The PDK used here is IHP SG13G2 with a modified .lib file: the timing, capacitance and power values were changed, while the .lef, .gds and wire RC files are unchanged. All results below are for the modified .lib, and differ from what the original PDK gives.

File: config.mk
export PLATFORM = ihp-sg13g2
export DESIGN_NAME = alsu_cmd_issuer
export DESIGN_NICKNAME = d
export VERILOG_FILES = /design/src/rtl/alsu_cmd_issuer.sv
export SDC_FILE = /design/constraint.sdc
export NUM_CORES = 1
export LEC_CHECK = 0
export BUFFER_PORTS_ARGS = -buffer_cell sg13g2_buf_1
export CORE_AREA = 24 24 161 164
export CTS_CLUSTER_SIZE = 4
export DETAILED_ROUTE_END_ITERATION = 6
export DIE_AREA = 0 0 185 188
export HOLD_SLACK_MARGIN = 0.03
export LIB_FILES = /design/modified/sg13g2_stdcell_typ_1p20V_25C.lib
export PLACE_DENSITY = 0.68
export SLEW_MARGIN = 5
export SYNTH_ARGS = -nofsm -noshare
export SYNTH_HDL_FRONTEND = slang
export SYNTH_SLANG_ARGS = --single-unit
File: constraint.sdc
create_clock -name clk -period 0.8 [get_ports clk]
set_clock_uncertainty 0.05 [all_clocks]
set_input_delay 0.16 -clock clk [delete_from_list [all_inputs] [get_ports clk]]
set_output_delay 0.16 -clock clk [all_outputs]
set_load 0.05 [all_outputs]
File: src/rtl/alsu_cmd_issuer.sv
// alsu_cmd_issuer: command FIFO and issue stage in front of the ALSU.
// Commands are queued, popped one per cycle unless held, and presented
// to the ALSU from registers. A {valid, tag} shift pipeline of LATENCY
// stages marks the cycle in which the ALSU output of each command appears.
// Optional feature macro: ALSU_ISSUER_ILLEGAL_FILTER_EN drops illegal
// opcode combinations at the FIFO input and counts them in drop_cnt.
module alsu_cmd_issuer #(
   parameter int DEPTH   = 4,
   parameter int LATENCY = 2
) (
   input  logic              clk,
   input  logic              rst,
   input  logic              cmd_valid,
   output logic              cmd_ready,
   input  logic [15:0]       cmd_data,
   input  logic              hold,
   output logic signed [2:0] A,
   output logic signed [2:0] B,
   output logic              cin,
   output logic              serial_in,
   output logic              red_op_A,
   output logic              red_op_B,
   output logic [2:0]        opcode,
   output logic              bypass_A,
   output logic              bypass_B,
   output logic              direction,
   output logic              issue_vld,
   output logic              res_valid,
   output logic [3:0]        res_tag,
   output logic [7:0]        drop_cnt
);

   localparam int AW = $clog2(DEPTH);
   localparam int CW = AW + 1;

   logic [15:0]   mem [DEPTH];
   logic [AW-1:0] wr_ptr, rd_ptr;
   logic [CW-1:0] count;
   logic          accept, illegal, push, pop;

   logic [15:0]   issue_cmd;
   logic [3:0]    tag, issue_tag;
   logic [LATENCY-1:0]      vld_pipe;
   logic [LATENCY-1:0][3:0] tag_pipe;

   // Ready depends on occupancy only; a pop in the same cycle does not free a slot early.
   assign cmd_ready = (count != CW'(DEPTH));
   assign accept    = cmd_valid && cmd_ready;

`ifdef ALSU_ISSUER_ILLEGAL_FILTER_EN
   // Opcodes 6/7, and reduction with anything other than OR/XOR, are rejected.
   assign illegal = (cmd_data[5:3] > 3'd5) ||
                    ((cmd_data[7] || cmd_data[6]) && (cmd_data[5:3] > 3'd1));
`else
   assign illegal = 1'b0;
`endif

   assign push = accept && !illegal;
   assign pop  = (count != '0) && !hold;

   // FIFO storage write
   always_ff @(posedge clk) begin
      if (push) mem[wr_ptr] <= cmd_data;
   end

   // FIFO pointers and occupancy
   always_ff @(posedge clk) begin
      if (rst) begin
         wr_ptr <= '0;
         rd_ptr <= '0;
         count  <= '0;
      end else begin
         if (push) wr_ptr <= wr_ptr + AW'(1);
         if (pop)  rd_ptr <= rd_ptr + AW'(1);
         case ({push, pop})
            2'b10:   count <= count + CW'(1);
            2'b01:   count <= count - CW'(1);
            default: count <= count;
         endcase
      end
   end

   // Issue registers: load the head on a pop, otherwise present a NOP.
   always_ff @(posedge clk) begin
      if (rst) begin
         issue_cmd <= '0;
         issue_vld <= 1'b0;
         issue_tag <= '0;
         tag       <= '0;
      end else begin
         issue_vld <= pop;
         if (pop) begin
            issue_cmd <= mem[rd_ptr];
            issue_tag <= tag;
            tag       <= tag + 4'd1;
         end else begin
            issue_cmd <= '0;
            issue_tag <= '0;
         end
      end
   end

   assign A         = issue_cmd[15:13];
   assign B         = issue_cmd[12:10];
   assign cin       = issue_cmd[9];
   assign serial_in = issue_cmd[8];
   assign red_op_A  = issue_cmd[7];
   assign red_op_B  = issue_cmd[6];
   assign opcode    = issue_cmd[5:3];
   assign bypass_A  = issue_cmd[2];
   assign bypass_B  = issue_cmd[1];
   assign direction = issue_cmd[0];

   // Result pipeline: delays {issue_vld, tag} to line up with the ALSU output.
   always_ff @(posedge clk) begin
      if (rst) begin
         vld_pipe <= '0;
         tag_pipe <= '0;
      end else begin
         vld_pipe[0] <= issue_vld;
         tag_pipe[0] <= issue_tag;
         for (int i = 1; i < LATENCY; i++) begin
            vld_pipe[i] <= vld_pipe[i-1];
            tag_pipe[i] <= tag_pipe[i-1];
         end
      end
   end

   assign res_valid = vld_pipe[LATENCY-1];
   assign res_tag   = tag_pipe[LATENCY-1];

`ifdef ALSU_ISSUER_ILLEGAL_FILTER_EN
   // Count accepted-but-dropped commands, saturating.
   always_ff @(posedge clk) begin
      if (rst)                                   drop_cnt <= '0;
      else if (accept && illegal && drop_cnt != 8'hFF) drop_cnt <= drop_cnt + 8'd1;
   end
`else
   assign drop_cnt = '0;
`endif

endmodule
File: ihp-sg13g2_excerpts/config.mk
# Some lines of ihp-sg13g2/config.mk
# A value set with ?= is a default, which the design's own settings replace.
export DONT_USE_CELLS += \
sg13g2_lgcp_1 \
sg13g2_sighold \
sg13g2_slgcp_1 \
sg13g2_dfrbp_2
export IO_PLACER_V ?= Metal2
export IO_PLACER_H ?= Metal3
export CORE_MARGIN ?= 17.5
export PLACE_DENSITY ?= 0.65
export MIN_ROUTING_LAYER    ?= Metal2
export MAX_ROUTING_LAYER    ?= Metal5
File: ihp-sg13g2_excerpts/tech.lef
# Some lines of ihp-sg13g2/lef/sg13g2_tech.lef
LAYER Metal2
  TYPE ROUTING ;
  DIRECTION VERTICAL ;
  PITCH 0.48 ;
  WIDTH 0.20 ;
END Metal2
LAYER Metal3
  TYPE ROUTING ;
  DIRECTION HORIZONTAL ;
  PITCH 0.42 ;
  WIDTH 0.20 ;
END Metal3
LAYER Metal4
  TYPE ROUTING ;
  DIRECTION VERTICAL ;
  PITCH 0.48 ;
  WIDTH 0.20 ;
END Metal4
LAYER Metal5
  TYPE ROUTING ;
  DIRECTION HORIZONTAL ;
  PITCH 0.42 ;
  WIDTH 0.20 ;
END Metal5
# Some lines of ihp-sg13g2/lef/sg13g2_stdcell.lef
SITE CoreSite
  CLASS CORE ;
  SIZE 0.48 BY 3.78 ;
END CoreSite
File: ihp-sg13g2_excerpts/setRC.tcl
# Some lines of ihp-sg13g2/setRC.tcl
# Resistance in kohm and capacitance in pF, per um of wire. Final timing uses extracted values instead.
set_layer_rc -layer Metal2 -resistance 2.53519E-03 -capacitance 1.69121E-04
set_layer_rc -layer Metal3 -resistance 1.54329E-03 -capacitance 1.82832E-04
set_layer_rc -layer Metal4 -resistance 6.31424E-04 -capacitance 1.66454E-04
set_layer_rc -layer Metal5 -resistance 6.84051E-04 -capacitance 8.57431E-05
set_wire_rc -signal -resistance 2.07259E-03 -capacitance 1.73072E-04
set_wire_rc -clock -resistance 2.48603E-03 -capacitance 1.44812E-04
File: ihp-sg13g2_excerpts/modified/cells.lib
/* modified .lib: these are not the original PDK's values */
/* Excerpt of the modified library that the flow read. Cells: for some kinds of gate, the type with
   the most instances after synthesis (run 1). Some cells of the worst setup path after layout (run
   1) are included. Delay tables are given for some arcs of that path, cut to the rows and columns
   near its slews and loads. Of an arc's conditions, only those that set its delay on the path are
   kept. Further tables are examples, with their first few index points only. Other cells,
   attributes and tables are omitted. */
/* /design/modified/sg13g2_stdcell_typ_1p20V_25C.lib (modified) */
library (sg13g2_stdcell_typ_1p20V_25C) {
  delay_model : table_lookup;
  capacitive_load_unit (1,pf);
  leakage_power_unit : "1pW";
  time_unit : "1ns";
  voltage_unit : "1V";
  nom_voltage : 1.2;
  power_lut_template (POWER_7x7ds1) {
    variable_1 : input_transition_time;
    variable_2 : total_output_net_capacitance;
  }
  lu_table_template (TIMING_DELAY_7x7ds1) {
    variable_1 : input_net_transition;
    variable_2 : total_output_net_capacitance;
  }
  power_lut_template (passive_POWER_7x1ds1) {
    variable_1 : input_transition_time;
  }
  cell (sg13g2_a21oi_1) {
    area : 9.072;
    cell_leakage_power : 184.308;
    pin (Y) {
      direction : "output";
      function : "!((A1*A2)+B1)";
    }
    pin (A1) {
      direction : "input";
      capacitance : 0.00412907;
      rise_capacitance : 0.00409071;
      fall_capacitance : 0.00416743;
    }
    pin (A2) {
      direction : "input";
      capacitance : 0.0041778;
      rise_capacitance : 0.00424127;
      fall_capacitance : 0.00411433;
    }
    pin (B1) {
      direction : "input";
      capacitance : 0.00394326;
      rise_capacitance : 0.00403986;
      fall_capacitance : 0.00384667;
    }
  }
  cell (sg13g2_a21oi_2) {
    area : 14.5152;
    pin (Y) {
      direction : "output";
      function : "!((A1*A2)+B1)";
      timing () {
        related_pin : "A2";
        timing_sense : negative_unate;
        timing_type : combinational;
        cell_rise (TIMING_DELAY_7x7ds1) {
          index_1 ("0.0186, 0.0966");
          index_2 ("0.001, 0.0468");
          values ( \
            "0.0275375, 0.10029", \
            "0.0424162, 0.118182" \
          );
        }
      }
    }
    pin (A1) {
      direction : "input";
      capacitance : 0.00796386;
      rise_capacitance : 0.00788861;
      fall_capacitance : 0.00803911;
    }
    pin (A2) {
      direction : "input";
      capacitance : 0.00832998;
      rise_capacitance : 0.00845476;
      fall_capacitance : 0.0082052;
    }
    pin (B1) {
      direction : "input";
      capacitance : 0.00772695;
      rise_capacitance : 0.00792086;
      fall_capacitance : 0.00753303;
    }
  }
  cell (sg13g2_and2_1) {
    area : 9.072;
    cell_leakage_power : 178.893;
    pin (X) {
      direction : "output";
      function : "(A*B)";
      internal_power () {
        related_pin : "B";
        rise_power (POWER_7x7ds1) {
          index_1 ("0.0186, 0.0966, 0.174");
          index_2 ("0.001, 0.0234, 0.039");
          values ( \
            "0.009615, 0.0101102, 0.0101131", \
            "0.00931165, 0.00975496, 0.00987349", \
            "0.00925639, 0.00962593, 0.0096687" \
          );
        }
      }
    }
    pin (A) {
      direction : "input";
      capacitance : 0.00312735;
      rise_capacitance : 0.00312958;
      fall_capacitance : 0.00312511;
    }
    pin (B) {
      direction : "input";
      capacitance : 0.00311943;
      rise_capacitance : 0.00318508;
      fall_capacitance : 0.00305377;
    }
  }
  cell (sg13g2_and3_1) {
    area : 12.7008;
    pin (X) {
      direction : "output";
      function : "(A*B*C)";
      timing () {
        related_pin : "A";
        timing_sense : positive_unate;
        timing_type : combinational;
        cell_rise (TIMING_DELAY_7x7ds1) {
          index_1 ("0.0186, 0.0966, 0.174");
          index_2 ("0.001, 0.0234");
          values ( \
            "0.0809104, 0.148957", \
            "0.10953, 0.178036", \
            "0.130364, 0.200252" \
          );
        }
      }
    }
    pin (A) {
      direction : "input";
      capacitance : 0.00311894;
      rise_capacitance : 0.00311018;
      fall_capacitance : 0.00312768;
    }
    pin (B) {
      direction : "input";
      capacitance : 0.00309272;
      rise_capacitance : 0.00314453;
      fall_capacitance : 0.00304092;
    }
    pin (C) {
      direction : "input";
      capacitance : 0.00310265;
      rise_capacitance : 0.00316923;
      fall_capacitance : 0.00303607;
    }
  }
  cell (sg13g2_buf_1) {
    area : 7.2576;
    cell_leakage_power : 205.19;
    pin (X) {
      direction : "output";
      function : "A";
    }
    pin (A) {
      direction : "input";
      capacitance : 0.00239919;
      rise_capacitance : 0.00243029;
      fall_capacitance : 0.00236809;
    }
  }
  cell (sg13g2_buf_8) {
    area : 23.5872;
    pin (X) {
      direction : "output";
      function : "A";
      timing () {
        related_pin : "A";
        timing_sense : positive_unate;
        timing_type : combinational;
        cell_rise (TIMING_DELAY_7x7ds1) {
          index_1 ("0.0186, 0.0966");
          index_2 ("0.001, 0.1872");
          values ( \
            "0.0463724, 0.10683", \
            "0.0777532, 0.139187" \
          );
        }
      }
    }
    pin (A) {
      direction : "input";
      capacitance : 0.00907973;
      rise_capacitance : 0.00923138;
      fall_capacitance : 0.00892808;
    }
  }
  cell (sg13g2_dfrbpq_1) {
    area : 48.9888;
    cell_leakage_power : 954.665;
    pin (Q) {
      direction : "output";
      function : "IQ";
    }
    pin (CLK) {
      direction : "input";
      capacitance : 0.00315744;
      rise_capacitance : 0.00338506;
      fall_capacitance : 0.00289187;
      internal_power () {
        rise_power (passive_POWER_7x1ds1) {
          index_1 ("0.0186, 0.0966, 0.174");
          values ( \
            "0.0213203, 0.0205748, 0.0206257" \
          );
        }
      }
    }
    pin (D) {
      direction : "input";
      capacitance : 0.00161837;
      rise_capacitance : 0.00160686;
      fall_capacitance : 0.00162988;
    }
    pin (RESET_B) {
      direction : "input";
      capacitance : 0.00579879;
      rise_capacitance : 0.00581011;
      fall_capacitance : 0.00578935;
    }
    ff (IQ,IQN) {
      clear : "RESET_B'";
      clocked_on : "CLK";
      next_state : "D";
    }
  }
  cell (sg13g2_dfrbpq_2) {
    area : 50.8032;
    pin (Q) {
      direction : "output";
      function : "IQ";
      timing () {
        related_pin : "CLK";
        timing_sense : non_unate;
        timing_type : rising_edge;
        cell_rise (TIMING_DELAY_7x7ds1) {
          index_1 ("0.0186, 0.0966");
          index_2 ("0.001, 0.0468");
          values ( \
            "0.150731, 0.215321", \
            "0.184525, 0.249107" \
          );
        }
      }
    }
    pin (CLK) {
      direction : "input";
      capacitance : 0.00316813;
      rise_capacitance : 0.00339614;
      fall_capacitance : 0.00290211;
    }
    pin (D) {
      direction : "input";
      capacitance : 0.00162254;
      rise_capacitance : 0.0016112;
      fall_capacitance : 0.00163389;
    }
    pin (RESET_B) {
      direction : "input";
      capacitance : 0.00584902;
      rise_capacitance : 0.00586083;
      fall_capacitance : 0.00583918;
    }
    ff (IQ,IQN) {
      clear : "RESET_B'";
      clocked_on : "CLK";
      next_state : "D";
    }
  }
  cell (sg13g2_inv_1) {
    area : 5.4432;
    cell_leakage_power : 69.9336;
    pin (Y) {
      direction : "output";
      function : "!(A)";
      timing () {
        related_pin : "A";
        timing_sense : negative_unate;
        timing_type : combinational;
        cell_rise (TIMING_DELAY_7x7ds1) {
          index_1 ("0.0186, 0.0966");
          index_2 ("0.001, 0.0234, 0.039");
          values ( \
            "0.0178913, 0.0738603, 0.111479", \
            "0.0346551, 0.11082, 0.149938" \
          );
        }
      }
    }
    pin (A) {
      direction : "input";
      capacitance : 0.00321154;
      rise_capacitance : 0.0032695;
      fall_capacitance : 0.0031536;
    }
  }
  cell (sg13g2_mux2_1) {
    area : 18.144;
    cell_leakage_power : 504.995;
    pin (X) {
      direction : "output";
      function : "(!S*A0)+(S*A1)";
      internal_power () {
        related_pin : "S";
        rise_power (POWER_7x7ds1) {
          index_1 ("0.0186, 0.0966, 0.174");
          index_2 ("0.001, 0.0234");
          values ( \
            "0.0126167, 0.0131457", \
            "0.0124897, 0.012992", \
            "0.0124464, 0.0128502" \
          );
        }
      }
    }
    pin (A0) {
      direction : "input";
      capacitance : 0.00311422;
      rise_capacitance : 0.00316177;
      fall_capacitance : 0.00306665;
    }
    pin (A1) {
      direction : "input";
      capacitance : 0.00323076;
      rise_capacitance : 0.00327813;
      fall_capacitance : 0.0031834;
    }
    pin (S) {
      direction : "input";
      capacitance : 0.00565635;
      rise_capacitance : 0.00570818;
      fall_capacitance : 0.00560451;
    }
  }
  cell (sg13g2_mux2_2) {
    area : 19.9584;
    pin (X) {
      direction : "output";
      function : "(!S*A0)+(S*A1)";
      timing () {
        related_pin : "S";
        timing_sense : negative_unate;
        timing_type : combinational;
        when : "(A0 * !A1)";
        cell_fall (TIMING_DELAY_7x7ds1) {
          index_1 ("0.0186, 0.0966");
          index_2 ("0.001, 0.0468");
          values ( \
            "0.095976, 0.143132", \
            "0.11599, 0.163298" \
          );
        }
      }
    }
    pin (A0) {
      direction : "input";
      capacitance : 0.00310473;
      rise_capacitance : 0.00314894;
      fall_capacitance : 0.00306051;
    }
    pin (A1) {
      direction : "input";
      capacitance : 0.0032203;
      rise_capacitance : 0.00326467;
      fall_capacitance : 0.00317594;
    }
    pin (S) {
      direction : "input";
      capacitance : 0.00564724;
      rise_capacitance : 0.00569923;
      fall_capacitance : 0.00559524;
    }
  }
  cell (sg13g2_nand2_1) {
    area : 7.2576;
    cell_leakage_power : 92.62;
    pin (Y) {
      direction : "output";
      function : "!(A*B)";
      timing () {
        related_pin : "A";
        timing_sense : negative_unate;
        timing_type : combinational;
        cell_rise (TIMING_DELAY_7x7ds1) {
          index_1 ("0.0186, 0.0966, 0.174");
          index_2 ("0.001, 0.0234");
          values ( \
            "0.01772, 0.067751", \
            "0.0340904, 0.10102", \
            "0.0422599, 0.12738" \
          );
        }
      }
    }
    pin (A) {
      direction : "input";
      capacitance : 0.00383829;
      rise_capacitance : 0.00389376;
      fall_capacitance : 0.00378281;
    }
    pin (B) {
      direction : "input";
      capacitance : 0.0039609;
      rise_capacitance : 0.00411772;
      fall_capacitance : 0.00380407;
    }
  }
  cell (sg13g2_nor2_2) {
    area : 10.8864;
    pin (Y) {
      direction : "output";
      function : "!(A+B)";
      timing () {
        related_pin : "B";
        timing_sense : negative_unate;
        timing_type : combinational;
        cell_fall (TIMING_DELAY_7x7ds1) {
          index_1 ("0.0186, 0.0966, 0.174");
          index_2 ("0.001, 0.0234, 0.039");
          values ( \
            "0.0163984, 0.0395166, 0.0539956", \
            "0.0320656, 0.0722513, 0.0908352", \
            "0.0403229, 0.0936771, 0.117448" \
          );
        }
      }
    }
    pin (A) {
      direction : "input";
      capacitance : 0.00603545;
      rise_capacitance : 0.0059879;
      fall_capacitance : 0.006083;
    }
    pin (B) {
      direction : "input";
      capacitance : 0.00582849;
      rise_capacitance : 0.00598116;
      fall_capacitance : 0.00567581;
    }
  }
  cell (sg13g2_nor2b_1) {
    area : 9.072;
    cell_leakage_power : 171.941;
    pin (Y) {
      direction : "output";
      function : "!(A+!B_N)";
    }
    pin (A) {
      direction : "input";
      capacitance : 0.00304042;
      rise_capacitance : 0.00311728;
      fall_capacitance : 0.00296356;
    }
    pin (B_N) {
      direction : "input";
      capacitance : 0.00235657;
      rise_capacitance : 0.00238798;
      fall_capacitance : 0.00232517;
    }
  }
  cell (sg13g2_o21ai_1) {
    area : 9.072;
    cell_leakage_power : 174.763;
    pin (Y) {
      direction : "output";
      function : "!((A1+A2)*B1)";
      timing () {
        related_pin : "A1";
        timing_sense : negative_unate;
        timing_type : combinational;
        cell_rise (TIMING_DELAY_7x7ds1) {
          index_1 ("0.0186, 0.0966, 0.174");
          index_2 ("0.001, 0.0234, 0.039");
          values ( \
            "0.0641678, 0.214682, 0.317745", \
            "0.0915344, 0.245791, 0.349125", \
            "0.109329, 0.272414, 0.376127" \
          );
        }
      }
    }
    pin (A1) {
      direction : "input";
      capacitance : 0.00475389;
      rise_capacitance : 0.00488449;
      fall_capacitance : 0.00462328;
    }
    pin (A2) {
      direction : "input";
      capacitance : 0.00471025;
      rise_capacitance : 0.00497383;
      fall_capacitance : 0.00444666;
    }
    pin (B1) {
      direction : "input";
      capacitance : 0.00452558;
      rise_capacitance : 0.00465246;
      fall_capacitance : 0.00439869;
    }
  }
  cell (sg13g2_or2_2) {
    area : 10.8864;
    cell_leakage_power : 279.078;
    pin (X) {
      direction : "output";
      function : "(A+B)";
      timing () {
        related_pin : "A";
        timing_sense : positive_unate;
        timing_type : combinational;
        cell_rise (TIMING_DELAY_7x7ds1) {
          index_1 ("0.0186, 0.0966, 0.174");
          index_2 ("0.001, 0.0468");
          values ( \
            "0.0466042, 0.0967309", \
            "0.0756854, 0.12635", \
            "0.0955514, 0.147716" \
          );
        }
      }
    }
    pin (A) {
      direction : "input";
      capacitance : 0.00252977;
      rise_capacitance : 0.0025177;
      fall_capacitance : 0.00254185;
    }
    pin (B) {
      direction : "input";
      capacitance : 0.00235214;
      rise_capacitance : 0.00240611;
      fall_capacitance : 0.00229816;
    }
  }
  cell (sg13g2_tiehi) {
    area : 7.2576;
    cell_leakage_power : 73.1633;
    pin (L_HI) {
      direction : "output";
      function : "1";
    }
  }
  cell (sg13g2_xnor2_1) {
    area : 14.5152;
    cell_leakage_power : 266.831;
    pin (Y) {
      direction : "output";
      function : "!(A^B)";
      timing () {
        related_pin : "A";
        timing_sense : non_unate;
        timing_type : combinational;
        cell_rise (TIMING_DELAY_7x7ds1) {
          index_1 ("0.0186, 0.0966, 0.174");
          index_2 ("0.001, 0.0234");
          values ( \
            "0.0304618, 0.104392", \
            "0.0458852, 0.122406", \
            "0.0554664, 0.137966" \
          );
        }
      }
    }
    pin (A) {
      direction : "input";
      capacitance : 0.00618397;
      rise_capacitance : 0.00622048;
      fall_capacitance : 0.00614746;
    }
    pin (B) {
      direction : "input";
      capacitance : 0.00559714;
      rise_capacitance : 0.00562057;
      fall_capacitance : 0.00557371;
    }
  }
}
The following results are with the modified .lib, not the original.
Cells and area after synthesis (run 1), for the excerpt's cell types
cells by type
  cell type                      number  area of all instances (um^2)
  dfrbpq_1                       106     5192.8
  mux2_1                         58      1052.4
  and2_1                         20      181.4
  buf_1                          15      108.9
  nor2b_1                        14      127.0
  xnor2_1                        8       116.1
  buf_8                          7       165.1
  mux2_2                         6       119.8
  a21oi_1                        6       54.4
  nand2_1                        6       43.5
  inv_1                          4       21.8
  and3_1                         3       38.1
  a21oi_2                        1       14.5
  nor2_2                         1       10.9
  or2_2                          1       10.9
  o21ai_1                        1       9.1
  tiehi                          1       7.3
  types not in the excerpt (16)  51      1048.7
  total                          309     8322.7

Worst setup path after layout (run 1), arc by arc
With extracted wires. A load is pins plus wire; the timer also models wire resistance, so a delay can differ from the table's value at that load.

launch
  path type = reg-to-reg
  clock arrival at the launching flip-flop = 0.2800 ns

arc by arc
  cell type  arc       transitions   wire delay to the input (ns)  input transition (ns)  load capacitance (pF)  arc delay (ns)
  dfrbpq_2   CLK to Q  rise to rise  0.0000                        0.0309                 0.0126                 0.1723
  nor2_2     B to Y    rise to fall  0.0002                        0.0353                 0.0156                 0.0371
  buf_2      A to X    fall to fall  0.0002                        0.0300                 0.0196                 0.0757
  a21oi_2    A2 to Y   fall to rise  0.0002                        0.0348                 0.0194                 0.0600
  and3_1     A to X    rise to rise  0.0002                        0.0567                 0.0101                 0.1225
  buf_8      A to X    rise to rise  0.0001                        0.0518                 0.0668                 0.0807
  buf_1      A to X    rise to rise  0.0012                        0.0381                 0.0091                 0.0680
  mux2_2     S to X    rise to fall  0.0001                        0.0383                 0.0028                 0.1028

at the end point
  arrival time = 1.0012 ns
  data required time = 0.9303 ns
  path slack = -0.0709 ns

The following results are with the modified .lib, not the original.
==> impl_metrics.py, run 1 <==
metrics = {
    "run_status": {
        "outcome": "finished with violations",
        "violations": "fanout limit, setup timing",
    },
    "timing": {
        "rsz0062_at_grt": "true",
        "postLayoutSetupSlackWorst_ns": -0.0709,
        "slew_headroom": 0.934,
        "timing.final.crit_share": 1.09,
        "final_max_slew_viol_count": 0,
        "hold_violations": 0,
        "fmax_mhz": 1150,
        "drv_fanout": 1,
        "fin_crit_ns": 0.871,
        "setup-violations-final": 76,
        "hold_ws_ns": 0.0602,
        "tightest_slew_ns": 0.165,
    },
    "clock_tree": {
        "hold_buffers": 17,
        "cts_buffers": 17,
        "clock-sinks": 106,
        "clock_path_buffers": 2,
        "h-tree-depth": 4,
        "cts-root-buf": "buf_4",
        "clock_latency_ns": 0.28,
        "clkSlewWorstSetupHoldPaths_ns": 0.03,
        "cts_tree": "done",
    },
    "grt": {
        "overflow": 0,
        "grt_pass1_vias": 3012,
        "grt_max_degree": 17,
        "grt_pass1_wl_mm": 20.0,
        "antenna_found_initial": 0,
        "grt.total_usage": 0.0513,
    },
    "critical_path": {
        "arrival_ns": 1.00,
        "path_cells": "nor2_2 > buf_2 > a21oi_2 > and3_1 > buf_8 > buf_1 > mux2_2",
        "critical_path_class": "reg2reg",
        "required_ns": 0.93,
        "slowest_stage": "dfrbpq_2",
        "worstSetupEndpointType": "flip-flop",
        "cp_max_fo": 5,
        "cpPeakStageDelay_ns": 0.17,
        "cp-start-kind": "flip-flop",
    },
    "placed_design": {
        "dp_slack_ns": -0.0572,
        "dpl-instance-area_um2": 9570,
        "place.gp.congestion": 0.524,
        "port_buffers": 42,
        "place_hpwl_mm": 9.20,
    },
    "die": {
        "rows": 36,
        "coreArea_um2": 18600,
        "dieWidth_um": 185,
        "nWellTaps": 0,
        "num_io_pins": 51,
        "dieHeight_um": 188,
        "die_area_um2": 34800,
        "start_util": 0.447,
    },
    "detailed_routing": {
        "wl_per_cell_um": 24.3,
        "drtAntennaViolNets": 0,
        "drc": 0,
        "drt_iter0_drc": 85,
        "wl_mm": 13.0,
        "dr.pass1.iters": 4,
        "viasPerCell": 4.95,
        "num_vias": 2650,
    },
    "layout": {
        "insertedDiodeCount": 0,
        "fin_util": 0.586,
        "final_common_cell": "tiehi",
        "drive_above_1_share": 0.181,
        "fin_nets": 542,
        "syn_to_final_growth_pct": 31.0,
        "final_cell_mix": "106 x tiehi, 100 x dfrbpq_1, 58 x mux2_1",
        "fin_area_um2": 10900,
    },
    "synth": {
        "ys.flop_type": "dfrbpq_1",
        "syn_area_um2": 8320,
        "ys_seq_area_frac": 0.624,
        "ys_ff_latch": 106,
        "yosysUniqueCellTypes": 33,
        "yosys_warnings": 1,
        "syn_inst": 309,
        "avgSynthCellArea_um2": 26.9,
    },
    "pwr": {
        "vdd_drop_max_v": 0.0258,
        "power_density_nw_per_um2": 2160,
        "total_power_mw": 23.5,
        "p_leak_nw": 801,
    },
    "min_path": {
        "hp-class": "in2reg",
    },
    "flow_run": {
        "max_cap_viol_count": 0,
    },
}
-- power breakdown --
part / internal, mW / switching (mW)
Clock: 3.08 / 1.39
Combinational: 1.49 / 0.566
Sequential: 16.6 / 0.399
-- critical path, delay by kind of cell (launching register included) --
family | cells | cell delay, ns
buf+inv | 3 | 0.23
flops | 1 | 0.17
simple gates | 2 | 0.16
mux | 1 | 0.10
compound gates | 1 | 0.06
-- final cells by class --
type                            count  area (um^2)
Timing Repair Buffer              112         1690
Clock inverter                      6         32.7
Tie cell                          114          827
Fill cell                         921         7710
Sequential cell                   106         5200
Clock buffer                       26          457
Multi-Input combinational cell    167         2670
Inverter                            4         21.8
-- cells by family after synthesis --
kind of cell	count (synthesis)	synth area share
AOI/OAI and AO/OA	9	0.0109
other	2	0.00174
buffers and inverters	34	0.0580
and+or+nand+nor	69	0.0756
muxes	80	0.214
xor gates and xnor gates	9	0.0157
DFF	106	0.624
-- path summary, 6_finish.rpt --
check	from	to	slack, ns	cells past startpoint
max	count[1]$_SDFFE_PP0P_	mem[3][1]$_DFFE_PP_	-0.07	7
min	hold	issue_vld$_SDFF_PP0_	0.06	3
max reg2reg	count[1]$_SDFFE_PP0P_	mem[3][1]$_DFFE_PP_	-0.07	7
min reg2reg	issue_tag[1]$_SDFF_PP0_	tag_pipe[1]$_SDFF_PP0_	0.18	1
-- metrics by stage --
stage               TNS [ns]  std cells
floorplan             -0.199        421
global placement       -1.20        474
detailed placement     -1.67        474
CTS                    -3.81        529
global route           -7.83        535
finish                 -2.96        535
-- timing repair --
action,in CTS,in global routing
hold endpoints to repair,66,1
endpoints found under the setup margin,84,115
pin swaps,2,3
gates resized for setup,33,53
setup buffers,6,6
-- flip-flops by register name, indices dropped and copies added (netlist names), 3 cells and up --
signal and count:
count 3, issue_cmd 16, issue_tag 4, mem 64, res_tag 4, tag 4, tag_pipe 4
-- synth_stat cells, types with 2 or more instances --
cell	instances	area [um^2]
and3_1	3	38.1
xnor2_1	8	116
nor4_1	2	21.8
and2_1	20	181
nor2_1	11	79.8
dfrbpq_1	106	5190
mux2_2	6	120
buf_2	4	36.3
buf_8	7	165
a21oi_1	6	54.4
nand2_1	6	43.5
mux2_1	58	1050
nand3_1	2	18.1
mux4_1	16	610
buf_16	3	136
buf_1	15	109
nor3_1	4	36.3
inv_1	4	21.8
nor2b_1	14	127
-- routing by layer --
layer | global-route usage | vias to the layer above | wire length, um
Metal1 | - | 1491 | -
Metal2 | 0.121 | 1138 | 7140
Metal3 | 0.0872 | 21 | 5750
Metal4 | 0 | 0 | 89
Metal5 | 0 | - | 0
(Power assumes the default switching activity.)
==> inputs of run 2 (changes only) <==
--- a/config.mk
+++ b/config.mk
@@ -6,13 +6,13 @@
 export NUM_CORES = 1
 export LEC_CHECK = 0
 export BUFFER_PORTS_ARGS = -buffer_cell sg13g2_buf_1
-export CORE_AREA = 24 24 161 164
+export CORE_AREA = 18 18 146 149
 export CTS_CLUSTER_SIZE = 4
 export DETAILED_ROUTE_END_ITERATION = 6
-export DIE_AREA = 0 0 185 188
+export DIE_AREA = 0 0 164 167
 export HOLD_SLACK_MARGIN = 0.03
 export LIB_FILES = /design/modified/sg13g2_stdcell_typ_1p20V_25C.lib
-export PLACE_DENSITY = 0.68
+export PLACE_DENSITY = 0.77
 export SLEW_MARGIN = 5
 export SYNTH_ARGS = -nofsm -noshare
 export SYNTH_HDL_FRONTEND = slang
The following results are with the modified .lib, not the original.
==> impl_metrics.py, run 2 (synthesized netlist as in run 1, its figures left out) <==
metrics = {
    "run_status": {
        "outcome": "finished with violations",
        "violations": "fanout limit, setup timing",
    },
    "timing": {
        "postLayoutSetupSlackWorst_ns": -0.0489,
        "tightest_slew_ns": 0.171,
        "drv_fanout": 1,
        "setup-violations-final": 78,
        "fin_crit_ns": 0.849,
        "hold_violations": 0,
        "rsz0062_at_grt": "true",
        "fmax_mhz": 1180,
        "slew_headroom": 0.932,
        "final_max_slew_viol_count": 0,
        "timing.final.crit_share": 1.06,
    },
    "critical_path": {
        "required_ns": 0.93,
        "worst-r2r-setup-slack_ns": -0.05,
        "arrival_ns": 0.98,
        "rr_startpoint": "count[1]$_SDFFE_PP0P_",
        "worstSetupEndpointType": "flip-flop",
        "cp_max_fo": 8,
        "critical_path_class": "reg2reg",
        "cp-start-kind": "flip-flop",
        "cp-startpoint": "count[1]$_SDFFE_PP0P_",
    },
    "grt": {
        "antenna_found_initial": 0,
        "grt.total_usage": 0.0615,
        "grt_pass1_wl_mm": 19.0,
        "grt.busiest_layer": "Metal2",
        "grt_util_metal3": 0.0945,
        "use_metal2": 0.158,
        "grt_pass1_vias": 2851,
        "overflow": 0,
        "metal4_usage": 0,
        "grt_max_degree": 17,
    },
    "clock_tree": {
        "cts-root-buf": "buf_4",
        "clock_path_buffers": 2,
        "clkSlewWorstSetupHoldPaths_ns": 0.03,
        "cts_tree": "done",
        "clock_latency_ns": 0.28,
        "cts_buffers": 17,
        "clock-sinks": 106,
        "h-tree-depth": 4,
    },
    "layout": {
        "fin_nets": 534,
        "top_register": "mem",
        "insertedDiodeCount": 0,
        "fin_area_um2": 10600,
        "final_cell_mix": "106 x tiehi, 103 x dfrbpq_1, 58 x mux2_1",
        "final_common_cell": "tiehi",
        "syn_to_final_growth_pct": 27.9,
        "stdcell_count": 527,
        "nFillCells": 722,
        "largest_reg_flops": 64,
        "drive_above_1_share": 0.182,
        "biggestRegsByFlops": "mem: 64 flops, issue_cmd: 16 flops",
    },
    "flow_run": {
        "max_cap_viol_count": 0,
    },
    "pwr": {
        "p_leak_nw": 643,
        "power_density_nw_per_um2": 2200,
        "vdd_drop_max_v": 0.0242,
    },
    "placed_design": {
        "place.gp.congestion": 0.463,
        "dpl-instance-area_um2": 9510,
        "place_hpwl_mm": 8.67,
        "port_buffers": 42,
        "numPlacedInstances": 474,
    },
    "detailed_routing": {
        "metal3_length_mm": 5.04,
        "wl_metal2_mm": 6.75,
        "wl_mm": 11.9,
        "dr.pass1.iters": 4,
        "num_vias": 2612,
        "viasPerCell": 4.96,
        "drt_iter0_drc": 96,
        "drtAntennaViolNets": 0,
        "wl_per_cell_um": 22.6,
        "drc": 0,
        "wl_metal4_um": 117,
    },
    "die": {
        "dieHeight_um": 167,
        "num_io_pins": 51,
        "nWellTaps": 0,
        "die_area_um2": 27400,
        "dieWidth_um": 164,
        "rows": 34,
        "start_util": 0.507,
        "coreArea_um2": 16400,
    },
    "min_path": {
        "hp-start": "rst",
        "hp-class": "in2reg",
    },
}
-- run 2: cell types whose count changed in the layout (fill, tap and decap cells not counted), moves of 3 or more --
cell | before | now
buf_1 | 48 | 43
buf_2 | 8 | 11
dfrbpq_1 | 100 | 103
dfrbpq_2 | 6 | 3
buf_16 | 5 | 0
-- run 2: worst max-delay path, cell delays in order, from the launching register on --
cell      delay [ns]
dfrbpq_2        0.17
nor2_2          0.04
buf_2           0.08
a21oi_2         0.06
and3_2          0.17
buf_8           0.09
mux2_2          0.10
-- run 2: metrics by stage --
stage / setup WS (ns) / util / total power, mW / hold WS [ns] / setup TNS [ns]
finish: -0.0489 / 0.649 / 23.5 / 0.0814 / -1.43
CTS: -0.0569 / 0.631 / 23.5 / -0.00839 / -2.38
global placement: -0.0531 / 0.579 / 18.9 / 0.167 / -1.78
global route: -0.103 / 0.649 / 24.0 / 0.0839 / -4.78
floorplan: -0.0199 / - / 18.5 / 0.159 / -0.199
detailed placement: -0.0905 / 0.579 / 18.9 / 0.171 / -3.85
-- run 2: report_power, final --
group	total (mW)	internal, mW	switching [mW]
clock network	4.49	3.08	1.40
registers	17.0	16.6	0.377
logic	2.00	1.43	0.564
-- run 2: path summary, 6_finish.rpt --
| check | cells after the start | end |
|---|---|---|
| min reg2reg | 1 | res_tag[1]$_SDFF_PP0_ |
| max | 6 | mem[3][1]$_DFFE_PP_ |
| min | 3 | vld_pipe[1]$_SDFF_PP0_ |
| max reg2reg | 6 | mem[3][1]$_DFFE_PP_ |
-- run 2: final cells by class --
class,instances,area (um^2),area share
clock inverter,6,32.7,0.00307
clock buffer,26,457,0.0429
multi-input combinational,167,2680,0.252
sequential,106,5200,0.488
timing repair buffer,104,1430,0.134
tie,114,827,0.0777
inverter,4,21.8,0.00204
-- run 2: timing repair --
action                                 4_1_cts  5_1_grt
setup endpoints to repair                   51      114
pin swaps                                    2        4
resized for setup                           34       43
endpoints found under the hold margin       64        4
hold buffers                                15        1
setup buffers                                3        2
-- run 2: per-layer routing --
metal,share of wire,vias up
Metal4,0.0098,0
Metal2,0.57,1115
Metal3,0.42,31
Metal1,-,1466
Metal5,0,-
==> inputs of run 3 (changes only) <==
--- a/config.mk
+++ b/config.mk
@@ -5,11 +5,12 @@
 export SDC_FILE = /design/constraint.sdc
 export NUM_CORES = 1
 export LEC_CHECK = 0
+export ABC_AREA = 1
 export BUFFER_PORTS_ARGS = -buffer_cell sg13g2_buf_1
-export CORE_AREA = 18 18 146 149
+export CORE_AREA = 18 18 145 148
 export CTS_CLUSTER_SIZE = 4
 export DETAILED_ROUTE_END_ITERATION = 6
-export DIE_AREA = 0 0 164 167
+export DIE_AREA = 0 0 163 166
 export HOLD_SLACK_MARGIN = 0.03
 export LIB_FILES = /design/modified/sg13g2_stdcell_typ_1p20V_25C.lib
 export PLACE_DENSITY = 0.77
The following results are with the modified .lib, not the original.
==> impl_metrics.py, run 3 <==
metrics = {
    "critical_path": {
        "cp-startpoint": "count[1]$_SDFFE_PP0P_",
        "cp_max_fo": 6,
        "worst-r2r-setup-slack_ns": -0.12,
        "crit_family": "buffers and inverters",
        "ff2ff_path_depth": 8,
        "critical_path_class": "reg2reg",
        "worstReg2RegEnd": "tag[1]$_SDFFE_PP0P_",
        "crit_buf_inv": 4,
        "slowest_stage": "dfrbpq_2",
        "arrival_ns": 1.02,
        "required_ns": 0.91,
        "path_cells": "nor2_2 > buf_1 > buf_2 > a21oi_2 > buf_1 > buf_2 > a21oi_1 > nor3_1",
        "worstSetupEndpointType": "flip-flop",
        "rr_startpoint": "count[1]$_SDFFE_PP0P_",
        "cp-start-kind": "flip-flop",
        "cpPeakStageDelay_ns": 0.17,
    },
    "clock_tree": {
        "cts-root-buf": "buf_4",
        "clock-sinks": 106,
        "clkSlewWorstSetupHoldPaths_ns": 0.03,
        "clock_path_buffers": 2,
        "h-tree-depth": 4,
        "clock_latency_ns": 0.29,
        "cts_buffers": 17,
        "cts_tree": "done",
    },
    "detailed_routing": {
        "drtAntennaViolNets": 0,
        "wl_mm": 13.7,
        "dr.pass1.iters": 4,
        "viasPerCell": 5.07,
        "wl_per_cell_um": 20.2,
        "drc": 0,
        "num_vias": 3455,
        "drt_iter0_drc": 171,
    },
    "grt": {
        "grt_pass1_wl_mm": 22.2,
        "overflow": 0,
        "antenna_found_initial": 0,
        "grt.total_usage": 0.0702,
        "grt_max_degree": 17,
        "grt_pass1_vias": 3595,
    },
    "synth": {
        "avgSynthCellArea_um2": 18.5,
        "ys_ff_latch": 106,
        "yosys.area.top_type": "dfrbpq_1",
        "syn_inst": 443,
        "ys.flop_type": "dfrbpq_1",
        "synth_top_area_frac": 0.633,
        "yosys-top-cells-count": "106 x dfrbpq_1, 93 x a21oi_1, 50 x inv_1, 46 x nor2_1, 30 x o21ai_1",
        "synth.most_common_cell": "dfrbpq_1",
        "yosysUniqueCellTypes": 24,
        "yosys_warnings": 1,
        "ys_seq_area_frac": 0.633,
        "syn_area_um2": 8200,
        "synth_area_leaders": "dfrbpq_1 63%, a21oi_1 10%, mux2_1 6.0%",
    },
    "layout": {
        "final_cell_mix": "106 x tiehi, 102 x dfrbpq_1, 92 x a21oi_1",
        "syn_to_final_growth_pct": 32.9,
        "insertedDiodeCount": 0,
        "final_common_cell": "tiehi",
        "top_register": "mem",
        "drive_above_1_share": 0.159,
        "nFillCells": 752,
        "largest_reg_flops": 64,
        "fin_nets": 688,
        "biggestRegsByFlops": "mem: 64 flops, issue_cmd: 16 flops",
    },
    "timing": {
        "hold_violations": 0,
        "setup-violations-final": 95,
        "postLayoutSetupSlackWorst_ns": -0.118,
        "fmax_mhz": 1090,
        "rsz0062_at_grt": "true",
        "tightest_slew_ns": 0.228,
        "tns_ns": -5.76,
        "fin_crit_ns": 0.918,
        "hold_ws_ns": 0.0934,
        "drv_fanout": 1,
        "timing.final.crit_share": 1.15,
        "slew_headroom": 0.909,
        "final_max_slew_viol_count": 0,
    },
    "die": {
        "dieHeight_um": 166,
        "rows": 34,
        "start_util": 0.504,
        "nWellTaps": 0,
        "die_area_um2": 27100,
        "num_io_pins": 51,
        "coreArea_um2": 16300,
        "dieWidth_um": 163,
    },
    "min_path": {
        "hp-class": "in2reg",
        "min_to": "count[2]$_SDFFE_PP0P_",
        "min_path_cells": 6,
        "hp-start": "hold",
    },
    "pwr": {
        "power_density_nw_per_um2": 2240,
        "total_power_mw": 24.4,
        "p_leak_nw": 593,
        "vdd_drop_max_v": 0.0431,
    },
    "placed_design": {
        "port_buffers": 42,
        "place.gp.congestion": 0.468,
        "place_hpwl_mm": 10.0,
    },
    "run_status": {
        "violations": "fanout limit, setup timing",
        "outcome": "finished with violations",
    },
    "flow_run": {
        "max_cap_viol_count": 0,
    },
}
-- run 3: changes by cell type in the layout (fill, tap and decap cells not counted), moves of 7 or more --
cell,change
and2_1,-19
inv_1,+43
nor2_2,+10
mux4_1,-16
mux2_1,-31
buf_1,+18
xnor2_1,-7
a21oi_1,+87
buf_2,+8
nor2_1,+25
o21ai_1,+29
-- run 3: worst max path at each step --
stage               slack, ns                    to  depth (start not counted)
floorplan              -0.005  mem[0][10]$_DFFE_PP_                          5
global placement        -0.03   mem[3][7]$_DFFE_PP_                          8
detailed placement      -0.08   mem[1][5]$_DFFE_PP_                          9
CTS                     -0.10             cmd_ready                          4
global route            -0.17             cmd_ready                          4
finish                  -0.12   tag[1]$_SDFFE_PP0P_                          8
-- run 3: cell families (layout without fill, tap and decap cells) --
logic type | Yosys count | count (layout) | synth area share
AOI/OAI and AO/OA | 127 | 127 | 0.143
xor gates and xnor gates | 2 | 2 | 0.00354
buffers and inverters | 86 | 212 | 0.0681
DFF | 106 | 106 | 0.633
muxes | 27 | 27 | 0.0597
other | 2 | 114 | 0.00177
and+or+nand+nor | 93 | 93 | 0.0911
-- run 3: layer usage --
metal,up-vias,routed length (um),global-route usage
Metal5,-,0,0
Metal4,0,339,0.000163
Metal3,66,5380,0.103
Metal2,1514,8030,0.186
Metal1,1875,-,-
-- run 3: stage by stage --
| stage | setup slack, ns | area [um^2] | instances | utilization |
|---|---|---|---|---|
| after floorplan | -0.00485 | 9030 | 555 | - |
| after CTS | -0.103 | 10600 | 674 | 0.649 |
| after global placement | -0.0348 | 9620 | 622 | 0.591 |
| final | -0.118 | 10900 | 681 | 0.669 |
| after detailed placement | -0.0829 | 9620 | 622 | 0.591 |
| after global routing | -0.167 | 10900 | 681 | 0.669 |
-- run 3: final cells by class --
type	count	area, um^2	share of cell area
clock buffers	26	457	0.0419
clock inverters	6	32.7	0.00300
inverters	52	299	0.0275
multi-input cells	249	2500	0.230
flip-flops and latches	106	5200	0.477
tie cells	114	827	0.0759
repair buffers	128	1580	0.145
-- run 3: power breakdown --
| part | internal, mW | switching (mW) |
|---|---|---|
| Combinational | 1.58 | 1.42 |
| Sequential | 16.6 | 0.333 |
| Clock | 3.08 | 1.37 |
| Total | 21.3 | 3.12 |
-- run 3: worst reg2reg max path, stage by stage, from the launching register on --
cell and delay, ns:
dfrbpq_2 0.17, nor2_2 0.03, buf_1 0.08, buf_2 0.08
a21oi_2 0.09, buf_1 0.08, buf_2 0.07, a21oi_1 0.03
nor3_1 0.11
-- run 3: repair_timing --
item,4_1_cts,5_1_grt
setup buffers,3,7
gates resized for setup,50,46
hold endpoints to repair,65,0
pin swaps,2,2
endpoints found under the setup margin,35,113
hold buffers,17,0
